--- src/rtl/drv_test_sequencer.sv ---
// drv_test_sequencer: steps the chip driver through ROM test vectors and tallies its pass/fail flags
module drv_test_sequencer #(
  parameter int          VEC_AW      = 8,
  parameter int          RST_CYC     = 4,
  parameter int          TIMEOUT_CYC = 1024,
  parameter logic [31:0] NOP_INSTR   = 32'h00000013
) (
  input  logic              clk,
  input  logic              reset,
  input  logic              start,
  input  logic [VEC_AW-1:0] num_vec,
  input  logic [1:0]        core_sel_in,
  output logic              vec_rd_en,
  output logic [VEC_AW-1:0] vec_rd_addr,
  input  logic [31:0]       vec_rd_instr,
  input  logic [31:0]       vec_rd_exp_addr,
  input  logic [31:0]       vec_rd_exp_wdata,
  output logic              drv_reset,
  output logic [1:0]        core_sel,
  output logic [31:0]       instruction,
  output logic [31:0]       output_addr_data,
  output logic [31:0]       input_output_write_data,
  output logic              pc_ready,
  input  logic              pc_valid,
  input  logic              output_addr_data_pass,
  input  logic              output_write_data_pass,
  output logic              busy,
  output logic              done,
  output logic              timeout,
  output logic [15:0]       pass_cnt,
  output logic [15:0]       fail_cnt,
  output logic              first_fail_valid,
  output logic [VEC_AW-1:0] first_fail_idx
);
  localparam int RW = $clog2(RST_CYC + 1);
  localparam int WW = $clog2(TIMEOUT_CYC + 1);
  typedef enum logic [3:0] {IDLE, RST, FETCH, WAIT, PRESENT, CHECK, FLUSH, DONE, ERR} state_t;
  state_t state;
  logic [VEC_AW:0] idx, n, nxt, idx_m1;
  logic [RW-1:0] rst_cnt;
  logic [WW-1:0] wd_cnt;
  logic skip, pc_valid_q, cap_pass, cap, do_score, res_pass, wd_hit;
  assign cap = pc_valid_q & ~pc_valid;
  assign do_score = (state == CHECK) || (state == FLUSH && cap);
  // the flush capture is scored on the spot, so it uses the live flags
  assign res_pass = (state == FLUSH) ? (output_addr_data_pass & output_write_data_pass) : cap_pass;
  assign nxt = (state == CHECK) ? idx + 1'b1 : idx;
  assign idx_m1 = idx - 1'b1;
  assign wd_hit = wd_cnt == WW'(TIMEOUT_CYC - 1);
  always_ff @(posedge clk or negedge reset) begin
    if (!reset) begin
      state <= IDLE;
      drv_reset <= 1'b1;
      core_sel <= '0;
      instruction <= '0;
      output_addr_data <= '0;
      input_output_write_data <= '0;
      pc_ready <= 1'b0;
      vec_rd_en <= 1'b0;
      vec_rd_addr <= '0;
      busy <= 1'b0;
      done <= 1'b0;
      timeout <= 1'b0;
      pass_cnt <= '0;
      fail_cnt <= '0;
      first_fail_valid <= 1'b0;
      first_fail_idx <= '0;
      pc_valid_q <= 1'b0;
      cap_pass <= 1'b0;
      skip <= 1'b0;
      idx <= '0;
      n <= '0;
      rst_cnt <= '0;
      wd_cnt <= '0;
    end else begin
      pc_valid_q <= pc_valid;
      if (cap) cap_pass <= output_addr_data_pass & output_write_data_pass;
      if (do_score) begin
        skip <= 1'b0;
        if (!skip && res_pass) pass_cnt <= (&pass_cnt) ? pass_cnt : pass_cnt + 16'd1;
        if (!skip && !res_pass) begin
          fail_cnt <= (&fail_cnt) ? fail_cnt : fail_cnt + 16'd1;
          first_fail_valid <= 1'b1;
          if (!first_fail_valid) first_fail_idx <= idx_m1[VEC_AW-1:0];
        end
      end
      case (state)
        IDLE, DONE, ERR: if (start) begin
          n <= {1'b0, num_vec};
          core_sel <= core_sel_in;
          pass_cnt <= '0;
          fail_cnt <= '0;
          first_fail_valid <= 1'b0;
          first_fail_idx <= '0;
          done <= 1'b0;
          timeout <= 1'b0;
          busy <= 1'b1;
          drv_reset <= 1'b1;
          idx <= '0;
          skip <= 1'b1;
          rst_cnt <= '0;
          state <= RST;
        end
        RST, CHECK: if (state == CHECK || rst_cnt == RW'(RST_CYC - 1)) begin
          drv_reset <= 1'b0;
          idx <= nxt;
          if (nxt == n) begin
            instruction <= NOP_INSTR;
            pc_ready <= 1'b1;
            wd_cnt <= '0;
            state <= FLUSH;
          end else begin
            vec_rd_en <= 1'b1;
            vec_rd_addr <= nxt[VEC_AW-1:0];
            state <= FETCH;
          end
        end else rst_cnt <= rst_cnt + 1'b1;
        FETCH: begin
          vec_rd_en <= 1'b0;
          state <= WAIT;
        end
        WAIT: begin
          instruction <= vec_rd_instr;
          output_addr_data <= vec_rd_exp_addr;
          input_output_write_data <= vec_rd_exp_wdata;
          pc_ready <= 1'b1;
          wd_cnt <= '0;
          state <= PRESENT;
        end
        PRESENT, FLUSH: if (cap) begin
          pc_ready <= 1'b0;
          busy <= state == PRESENT;
          done <= state == FLUSH;
          state <= (state == PRESENT) ? CHECK : DONE;
        end else if (wd_hit) begin
          pc_ready <= 1'b0;
          busy <= 1'b0;
          done <= 1'b1;
          timeout <= 1'b1;
          drv_reset <= 1'b1;
          state <= ERR;
        end else wd_cnt <= wd_cnt + 1'b1;
        default: state <= IDLE;
      endcase
    end
  end
endmodule
--- config.mk ---
export PLATFORM = ihp-sg13g2
export DESIGN_NAME = drv_test_sequencer
export DESIGN_NICKNAME = d
export VERILOG_FILES = /design/src/rtl/drv_test_sequencer.sv
export SDC_FILE = /design/constraint.sdc
export NUM_CORES = 1
export LEC_CHECK = 0
export BUFFER_PORTS_ARGS = -buffer_cell sg13g2_buf_1
export CAP_MARGIN = 20
export CELL_PAD_IN_SITES_DETAIL_PLACEMENT = 1
export CELL_PAD_IN_SITES_GLOBAL_PLACEMENT = 1
export CORE_ASPECT_RATIO = 1.1
export CORE_MARGIN = 25
export CORE_UTILIZATION = 39
export DETAILED_ROUTE_END_ITERATION = 7
export PLACE_DENSITY = 0.89
export SYNTH_ARGS = -nofsm -noshare
export SYNTH_HDL_FRONTEND = slang
export SYNTH_SLANG_ARGS = --single-unit
--- constraint.sdc ---
create_clock -name clk -period 1.5 [get_ports clk]
set_input_delay 0.15 -clock clk [delete_from_list [all_inputs] [get_ports clk]]
set_output_delay 0.15 -clock clk [all_outputs]
set_load 0.005 [all_outputs]
==> flow_summary.ini, run 1 <==
[status]
status = finished, violations left
violations = max-fanout violations, negative setup slack

[sta]
worstMarginPinSlew_ns = 0.2927
rsz0062_at_grt = true
hold_viol_final = 0
setup-violations-final = 69
skew_ns = 0.009861
drv_fanout = 1
whs_ns = 0.02424
post-route-period-util = 1.130
period_minus_slack_ns = 1.694
layout_setup_ws_ns = -0.1943
drv_slew = 0
relSlewSlack = 0.8833
fmax_mhz = 590.2

[route]
drtIter0Drc = 603
vias_per_cell = 6.435
first_pass_iters = 4
vias = 9285
drtAntennaViolNets = 0
wl_per_cell_um = 37.96
wl_um = 54780
drcViolationCount = 0

[logic_synthesis]
yosysWarningCount = 1
synth_simple_gate_area_frac = 0.1805
synthCells = 892
synth.area.top_cells = dfrbpq_1 56%, mux2_1 9.1%, o21ai_1 4.3%, nand2_1 4.3%, nor2_1 2.4%
synthMuxAreaShare = 0.09097
ys_types = 34
ys.flop_type = dfrbpq_1
yosysMostFrequentCell = dfrbpq_1
syn-num-nets = 1004
syn-mean-instance-area_um2 = 18.78
synth_compound_area_frac = 0.08856
netlist_area_um2 = 16750
synth.largest_area_cell = dfrbpq_1
ys_ff_latch = 191
synth_xor_area_frac = 0.02599
synth.top_cells.by_count = 191 x dfrbpq_1, 99 x nand2_1, 84 x mux2_1
ys_seq_area_frac = 0.5585
netlist.area_leader.share = 0.5585
synth_comb_area_leader = simple AND/OR/NAND/NOR gates

[clock_tree]
cts_buffers = 49
insertion_delay_ns = 0.38
cts_sinks = 191
cts-root-buf = buf_8
htreeDepth = 5
cts_tree = done
clkSlewWorstSetupHoldPaths_ns = 0.03
cts_buffer_depth = 3

[layout]
fillCellCount = 2729
layout.cells.non_filler = 1443
areaGrowthSynthToFinish_pct = 40.26
layout-drive-gt1-share = 0.1269
fin_nets = 1555
final_util = 0.5542

[job]
drv_cap = 0

[power_and_ir_drop]
total_power_uw = 21470
powerDensity_nw_per_um2 = 913.6
leakagePower_uw = 1.214
ir_worst_vdd_mv = 38.25

[global_route]
grt_util_all_layers = 0.1019
grt_pass1_wl_um = 77110
grt-ovfl-total = 0
grt_pass1_vias = 9490
grt_antenna_before_repair = 1
grt_max_degree = 17

[worst_setup_path]
crit_chain = nor2b_2 -> and3_2 -> mux2_1 -> a22oi_1 -> buf_1 -> nor2b_2 -> nand3_1 -> buf_8 -> a22oi_1
crit_arrival_ns = 1.93
slowest_delay_ns = 0.22
r2r_cells = 9
rrSetupSlack_ns = -0.19
crit_path_end_kind = flop
timing.rr.start = state[0]$_DFFE_PN0P_
cp_slowest_cell = dfrbpq_1
crit_required_ns = 1.73
crit_path_max_fanout = 4
timing.rr.end = instruction[1]$_DFFE_PN0P_
critPathKind = flop to flop
startpoint_type = flop
worst-path-buf-inv = 2
crit_family = simple AND/OR/NAND/NOR gates

[hold_path]
whs_path_depth = 3
whs_endpoint = n[0]$_DFFE_PN0P_
hold_start = num_vec[0]
hold_class = primary input to flop

[floorplanning]
start_util = 0.3951
die_w_um = 247.6
tapCellCount = 0
rows = 57
io_pins = 265
die_h_um = 267.4
coreArea_um2 = 42400
dieArea_um2 = 66210

[place]
dp.cells = 1243
numPortBuffers = 264
dpl_worst_slack_ns = -0.1194
gp_congestion = 0.6065
dpl.hpwl_um = 35410
## cells in the final DEF (no fill, tap or decap), types with 6 or more instances in the layout
cell	n
nor3_1	13
nor2_1	50
buf_4	11
dfrbpq_2	7
nand3_1	38
nand2_1	98
buf_16	20
nor3_2	12
nand2b_1	9
dfrbpq_1	184
nor2_2	6
and2_1	17
and3_1	7
and4_1	10
a21o_1	8
nor2b_1	8
buf_1	384
xor2_1	12
buf_2	47
xnor2_1	18
nand4_1	26
mux2_1	84
a221oi_1	13
inv_1	29
dlygate4sd3_1	107
a21oi_1	33
o21ai_1	80
nor2b_2	6
a22oi_1	13
buf_8	58
## worst reg2reg max path: cells and delay by family, from the launching register on
family                 cells  stage delay (ns)
muxes                      1             0.22
buffers and inverters      2             0.25
AOI/OAI and AO/OA          2             0.27
and+or+nand+nor            4             0.60
DFF                        1             0.22
## sequential cells by signal (all words and copies together) (netlist names), 2 cells and up
signal and flops:
fail_cnt 16, pass_cnt 16, core_sel 2, output_addr_data 32
state 4, input_output_write_data 32, instruction 32, n 8
idx 9, first_fail_idx 8, wd_cnt 11, rst_cnt 3
vec_rd_addr 8
## power breakdown
part / internal (µW) / total [µW] / switching, µW
clock network: 3170 / 4860 / 1690
registers: 9400 / 10200 / 831
logic: 2950 / 6380 / 3430
total: 15500 / 21500 / 5940
## layer usage
metal,wire length (µm),up-vias,global-route usage
Metal1,-,4349,-
Metal2,30350,4639,0.2703
Metal3,22430,297,0.1472
Metal4,1997,0,0.002842
Metal5,0,-,0
## stage by stage
| stage | cell area, µm² | TNS (ns) |
|---|---|---|
| finish | 23500 | -7.583 |
| global route | 23500 | -15.10 |
| CTS | 23040 | -1.412 |
| detailed placement | 19470 | -3.772 |
| global placement | 19470 | -0.2168 |
| floorplan | 16760 | -0.08201 |
## area by class of cell
type | count | area (µm²) | area share
sequential | 191 | 9370 | 0.3987
antenna | 1 | 5.443 | 0.0002316
timing repair buffer | 578 | 5891 | 0.2507
multi-input combinational | 595 | 6572 | 0.2796
clock buffer | 49 | 1504 | 0.06401
inverter | 28 | 152.4 | 0.006486
clock inverter | 1 | 5.443 | 0.0002316
## logic make-up (layout without fill, tap and decap cells)
| logic type | count (synthesis) | count (layout) |
|---|---|---|
| flip-flops | 191 | 191 |
| other | 0 | 1 |
| multiplexers | 84 | 84 |
| XOR/XNOR | 30 | 30 |
| buffers and inverters | 106 | 656 |
| AO/OA/AOI/OAI | 149 | 149 |
| AND/OR/NAND/NOR | 332 | 332 |
## worst max path at each step
stage | start | to | cells after the start
3_5_place_dp | idx[0]$_DFFE_PN0P_ | vec_rd_addr[3]$_DFFE_PN0P_ | 8
5_1_grt | idx[3]$_DFFE_PN0P_ | wd_cnt[8]$_DFFE_PN0P_ | 12
3_3_place_gp | state[1]$_DFFE_PN0P_ | idx[3]$_DFFE_PN0P_ | 7
4_1_cts | idx[3]$_DFFE_PN0P_ | vec_rd_addr[6]$_DFFE_PN0P_ | 9
2_1_floorplan | state[1]$_DFFE_PN0P_ | vec_rd_addr[2]$_DFFE_PN0P_ | 12
6_report | state[0]$_DFFE_PN0P_ | instruction[1]$_DFFE_PN0P_ | 9
## repair_timing
action / CTS / global route
hold endpoints to repair: 107 / 0
hold buffers: 107 / 0
setup buffers: 19 / 29
pin swaps: 33 / 60
endpoints found under the setup margin: 75 / 107
gates resized for setup: 30 / 51
gates cloned: 0 / 0
Power figures use the tool's default switching activity.
==> run 2, diff against run 1 <==
Settings changed: CORE_ASPECT_RATIO 1.1 to 1.75, SETUP_SLACK_MARGIN from default to 0.1.
==> run 2 against run 1 <==
The run still ends with max-fanout violations, negative setup slack unresolved; design area is 4.1% higher; largest cell class unchanged; critical path depth is 1 higher; clock power hardly changed; critical path type unchanged.
==> flow_summary.ini, run 2 (synthesis results as in run 1) <==
[status]
status = finished, violations left
violations = max-fanout violations, negative setup slack

[global_route]
grt_pass1_vias = 9509
use_metal2 = 0.2869
grt_max_degree = 17
metal4_usage = 0.005861
grt_pass1_wl_um = 79730
grt.busiest_layer = Metal2
grt-ovfl-total = 0
grt_antenna_before_repair = 0
grt_util_all_layers = 0.1072
metal3_usage = 0.1495

[worst_setup_path]
critPathKind = flop to flop
crit_required_ns = 1.76
crit_arrival_ns = 2.02
startpoint_type = flop
crit_path_end_kind = flop
crit_path_max_fanout = 8

[sta]
post-route-period-util = 1.172
setup-violations-final = 86
drv_fanout = 1
rsz0062_at_grt = true
hold_viol_final = 0
skew_ns = 0.01966
period_minus_slack_ns = 1.758
worstMarginPinSlew_ns = 0.2737
relSlewSlack = 0.8908
layout_setup_ws_ns = -0.2579
fmax_mhz = 568.9
drv_slew = 0

[route]
vias_per_cell = 6.483
dr_wl_metal3_um = 23090
wl_per_cell_um = 38.88
drtAntennaViolNets = 0
wl_um = 58290
drtIter0Drc = 810
metal2Wirelength_um = 31590
vias = 9718
drcViolationCount = 0
first_pass_iters = 5
metal4_length_um = 3585

[hold_path]
hold_class = primary input to asynchronous set/reset pin

[floorplanning]
die_h_um = 324.2
rows = 72
tapCellCount = 0
die_w_um = 206.7
io_pins = 265
start_util = 0.3946
dieArea_um2 = 67000
coreArea_um2 = 42460

[clock_tree]
cts_sinks = 191
cts_buffers = 49
cts_tree = done
clkSlewWorstSetupHoldPaths_ns = 0.03
insertion_delay_ns = 0.39
cts_buffer_depth = 3
cts-root-buf = buf_8
htreeDepth = 5

[power_and_ir_drop]
leakagePower_uw = 1.175
p_comb_frac = 0.317
powerDensity_nw_per_um2 = 905.9
switching_share = 0.2843
p_int_uw = 15860
ir_worst_vdd_mv = 30.18
switching_power_uw = 6300
p_clk_frac = 0.221
seqPwrFrac = 0.462

[place]
dp.cells = 1259
numPortBuffers = 264
gp_congestion = 0.5956
dpl.hpwl_um = 36560

[layout]
layout_commonest_cell = buf_1
layout.cells.non_filler = 1499
layout-drive-gt1-share = 0.1654
diodes = 0
reg_top3 = input_output_write_data x32, instruction x32, output_addr_data x32
fillCellCount = 2663
areaGrowthSynthToFinish_pct = 45.98
final_util = 0.5761
fin_nets = 1612
layout_common_cells = 424 x buf_1, 186 x dfrbpq_1, 109 x dlygate4sd3_1

[job]
drv_cap = 0
run 2: cell count changes in the layout (fill, tap and decap cells not counted), sizes merged:
cell,previous run,this run
antennanp,1,0
buf,520,575
dlygate4sd3,107,109
run 2: worst max-delay path, cell delays in order (launching register included):
cell,delay [ns]
dfrbpq_2,0.20
nand4_1,0.16
buf_4,0.12
nor4_2,0.09
buf_2,0.15
buf_2,0.10
nand4_1,0.13
and4_2,0.17
o21ai_1,0.21
buf_8,0.15
mux2_1,0.16
run 2: power groups by stage:
stage          clock network (µW)  registers, µW  logic [µW]
6_report                     4890          10200        7020
3_3_place_gp                    0          10000        5390
3_5_place_dp                    0          10100        5620
4_1_cts                      4860          10100        6150
2_1_floorplan                   0          10000        3260
5_1_grt                      5150          10400        7620
run 2: final cells by class:
cell class	count	area (µm²)	share of cell area
Multi-Input combinational cell	595	6824	0.2790
Clock buffer	49	1504	0.06150
Inverter	28	154.2	0.006306
Timing Repair Buffer	635	6604	0.2700
Sequential cell	191	9366	0.3829
Clock inverter	1	5.443	0.0002226
run 2: worst paths after layout:
kind                                    start                           to  slack [ns]  depth (start not counted)
min                                     reset        fail_cnt[2]$_DFF_PN0_        0.16                          2
min reg2reg                  done$_DFFE_PN0P_             done$_DFFE_PN0P_        0.28                          2
max reg2reg                idx[3]$_DFFE_PN0P_   vec_rd_addr[6]$_DFFE_PN0P_       -0.26                         10
max in group asynchronous               reset  instruction[29]$_DFFE_PN0P_        0.86                          4
max                        idx[3]$_DFFE_PN0P_   vec_rd_addr[6]$_DFFE_PN0P_       -0.26                         10
min in group clk                        start        drv_reset$_DFFE_PN1P_        0.17                          4
run 2: repair_timing:
| action | 4_1_cts | 5_1_grt |
|---|---|---|
| hold buffers | 109 | 0 |
| hold endpoints to repair | 108 | 0 |
| gates resized for setup | 79 | 95 |
| setup buffers | 33 | 48 |
| setup endpoints to repair | 144 | 164 |
| pin swaps | 52 | 53 |
run 2: per-stage QoR:
step                instance area (µm²)  setup TNS (ns)  setup WS [ns]  hold slack (ns)  power [µW]
floorplan                         16770        -0.07998       -0.01147           0.1822       13250
finish                            24460          -13.79        -0.2579           0.1579       22160
CTS                               23510          -2.423       -0.08762           0.1031       21110
detailed placement                19540          -10.25        -0.2315           0.2725       15750
global placement                  19540          -4.303        -0.1544           0.2655       15400
global route                      24460          -22.10        -0.3744           0.1288       23150
run 2: metal layers:
layer / part of all wire / vias to the layer above
Metal1: - / 4467
Metal2: 0.54 / 4773
Metal3: 0.40 / 473
Metal4: 0.062 / 5
Metal5: 0.00024 / -
==> run 3, diff against run 2 <==
Settings changed: CORE_MARGIN 25 to 17, CORE_UTILIZATION 39 to 43, PLACE_DENSITY 0.89 to 0.92.
Clock period 1.5 ns to 2 ns, I/O delays scaled along.
==> run 3 against run 2 <==
The flow finishes with violations (max-fanout violations); fmax down 4.4%; clock power is 25% lower; routed wire length shrank 9.3%; final cell count is 12% lower; die area shrank 19%; via count shrank 7.7%; first-iteration DRC count shrank 0.25%; sequential power fell by 24%; critical endpoint is now output_addr_data[2]$_DFFE_PN0P_; core utilization shrank 1.5 points; total power fell by 29%; design area shrank 12%; highest routed layer unchanged; sequential share of layout area grew 5.3 points.
==> flow_summary.ini, run 3 (synthesis results as in run 1) <==
[status]
status = finished, violations left
violations = max-fanout violations

[floorplanning]
tapCellCount = 0
die_h_um = 295.1
coreArea_um2 = 38250
start_util = 0.4380
rows = 68
die_w_um = 183.2
io_pins = 265
dieArea_um2 = 54070

[worst_setup_path]
crit_path_end_kind = flop
crit_arrival_ns = 2.09
timing.rr.start = state[1]$_DFFE_PN0P_
crit_required_ns = 2.26
startpoint_type = flop
critPathKind = flop to flop
crit_path_max_fanout = 8
timing.rr.end = output_addr_data[2]$_DFFE_PN0P_
r2r_cells = 7
rrSetupSlack_ns = 0.16

[clock_tree]
cts_buffers = 49
cts_tree = done
clkSlewWorstSetupHoldPaths_ns = 0.03
cts-root-buf = buf_8
insertion_delay_ns = 0.39
htreeDepth = 5
cts_sinks = 191
cts_buffer_depth = 3

[sta]
tns_ns = 0
drv_slew = 0
setup-violations-final = 0
hold_viol_final = 0
drv_fanout = 1
fmax_mhz = 544.1
post-route-period-util = 0.9190
skew_ns = 0.01083
period_minus_slack_ns = 1.838
relSlewSlack = 0.8564
worstMarginPinSlew_ns = 0.3600
rsz0062_at_grt = true

[route]
vias = 8971
highest_layer = Metal5
wl_um = 52840
drtAntennaViolNets = 0
drcViolationCount = 0
metal4_length_um = 3594
vias_per_cell = 6.781
dr_wl_metal3_um = 21540
wl_per_cell_um = 39.94
metal2Wirelength_um = 27660
first_pass_iters = 5
drtIter0Drc = 808

[layout]
layout.cells.non_filler = 1323
layout_commonest_cell = buf_1
fillCellCount = 2457
reg_top3 = input_output_write_data x32, instruction x32, output_addr_data x32
layout-drive-gt1-share = 0.06047
diodes = 0
fin_nets = 1436
layout_common_cells = 381 x buf_1, 191 x dfrbpq_1, 99 x nand2_1
areaGrowthSynthToFinish_pct = 28.11
final_util = 0.5612

[power_and_ir_drop]
seqPwrFrac = 0.495
p_comb_frac = 0.272
switching_power_uw = 4449
p_clk_frac = 0.233
powerDensity_nw_per_um2 = 729.9
switching_share = 0.2840
ir_worst_vdd_mv = 12.98
p_int_uw = 11220
leakagePower_uw = 1.063
total_power_uw = 15670

[global_route]
grt_max_degree = 17
grt_pass1_wl_um = 74250
grt-ovfl-total = 0
grt_antenna_before_repair = 0
grt_pass1_vias = 8718
grt_util_all_layers = 0.1259

[hold_path]
hold_class = primary input to flop
whs_endpoint = instruction[26]$_DFFE_PN0P_
whs_path_depth = 3
hold_start = vec_rd_instr[26]

[place]
gp_congestion = 0.5124
numPortBuffers = 264
dp.cells = 1198
dpl.hpwl_um = 34510

[job]
drv_cap = 0
-- run 3: changes by cell type in the layout (fill, tap and decap cells not counted), moves of 9 or more --
cell           previous run  this run
a21oi_1                  13        33
a21oi_2                  21         1
buf_1                   424       381
buf_2                    46        12
buf_4                    11         2
buf_8                    73        36
dlygate4sd3_1           109        61
nor2_1                   38        55
nor2_2                   18         1
nor3_1                    6        20
nor3_2                   19         5
-- run 3: layout make-up --
cell class | instances | area (µm²) | share of cell area
Clock buffer | 49 | 1504 | 0.07008
Sequential cell | 191 | 9357 | 0.4359
Timing Repair Buffer | 459 | 3970 | 0.1850
Clock inverter | 1 | 5.443 | 0.0002536
Multi-Input combinational cell | 595 | 6476 | 0.3017
Inverter | 28 | 152.4 | 0.007101
-- run 3: worst max-delay path by stage --
stage | start | end | slack [ns] | depth (start not counted)
6_report | state[1]$_DFFE_PN0P_ | output_addr_data[2]$_DFFE_PN0P_ | 0.16 | 7
5_1_grt | idx[2]$_DFFE_PN0P_ | wd_cnt[9]$_DFFE_PN0P_ | 0.06 | 11
4_1_cts | state[0]$_DFFE_PN0P_ | vec_rd_addr[6]$_DFFE_PN0P_ | 0.15 | 8
3_5_place_dp | state[0]$_DFFE_PN0P_ | instruction[18]$_DFFE_PN0P_ | 0.13 | 8
3_3_place_gp | idx[2]$_DFFE_PN0P_ | instruction[18]$_DFFE_PN0P_ | 0.19 | 8
2_1_floorplan | state[2]$_DFFE_PN0P_ | vec_rd_addr[2]$_DFFE_PN0P_ | 0.46 | 11
-- run 3: worst max-delay path: stages (launching register included) --
cell	delay (ns)
dfrbpq_1	0.20
buf_1	0.16
and2_1	0.18
and2_1	0.24
buf_1	0.24
buf_2	0.18
buf_1	0.27
mux2_1	0.24
-- run 3: metal layers --
| layer | vias up | track usage |
|---|---|---|
| Metal1 | 4120 | - |
| Metal4 | 4 | 0.01004 |
| Metal5 | - | 0 |
| Metal2 | 4406 | 0.3401 |
| Metal3 | 441 | 0.1740 |
-- run 3: repair_timing --
| action | CTS | global route |
|---|---|---|
| endpoints found under the setup margin | 4 | 55 |
| hold endpoints to repair | 48 | 12 |
| setup buffers | 2 | 12 |
| gates resized for setup | 0 | 3 |
| hold buffers | 48 | 13 |
| pin swaps | 1 | 6 |
-- run 3: power groups by stage --
| stage | combinational [µW] | clock [µW] | sequential [µW] |
|---|---|---|---|
| after floorplan | 2420 | 0 | 7500 |
| after global placement | 3690 | 0 | 7550 |
| after detailed placement | 3860 | 0 | 7660 |
| after CTS | 4080 | 3630 | 7670 |
| after global routing | 4620 | 3840 | 7840 |
| final | 4250 | 3660 | 7760 |
-- run 3: metrics by stage --
step / hold WS, ns / cell area, µm² / setup WS [ns]
floorplan: 0.2322 / 16750 / 0.4590
global placement: 0.2657 / 18810 / 0.1874
detailed placement: 0.2790 / 18820 / 0.1303
CTS: 0.0001905 / 21150 / 0.1539
global route: 0.003462 / 21460 / 0.05624
finish: 0.02380 / 21460 / 0.1620
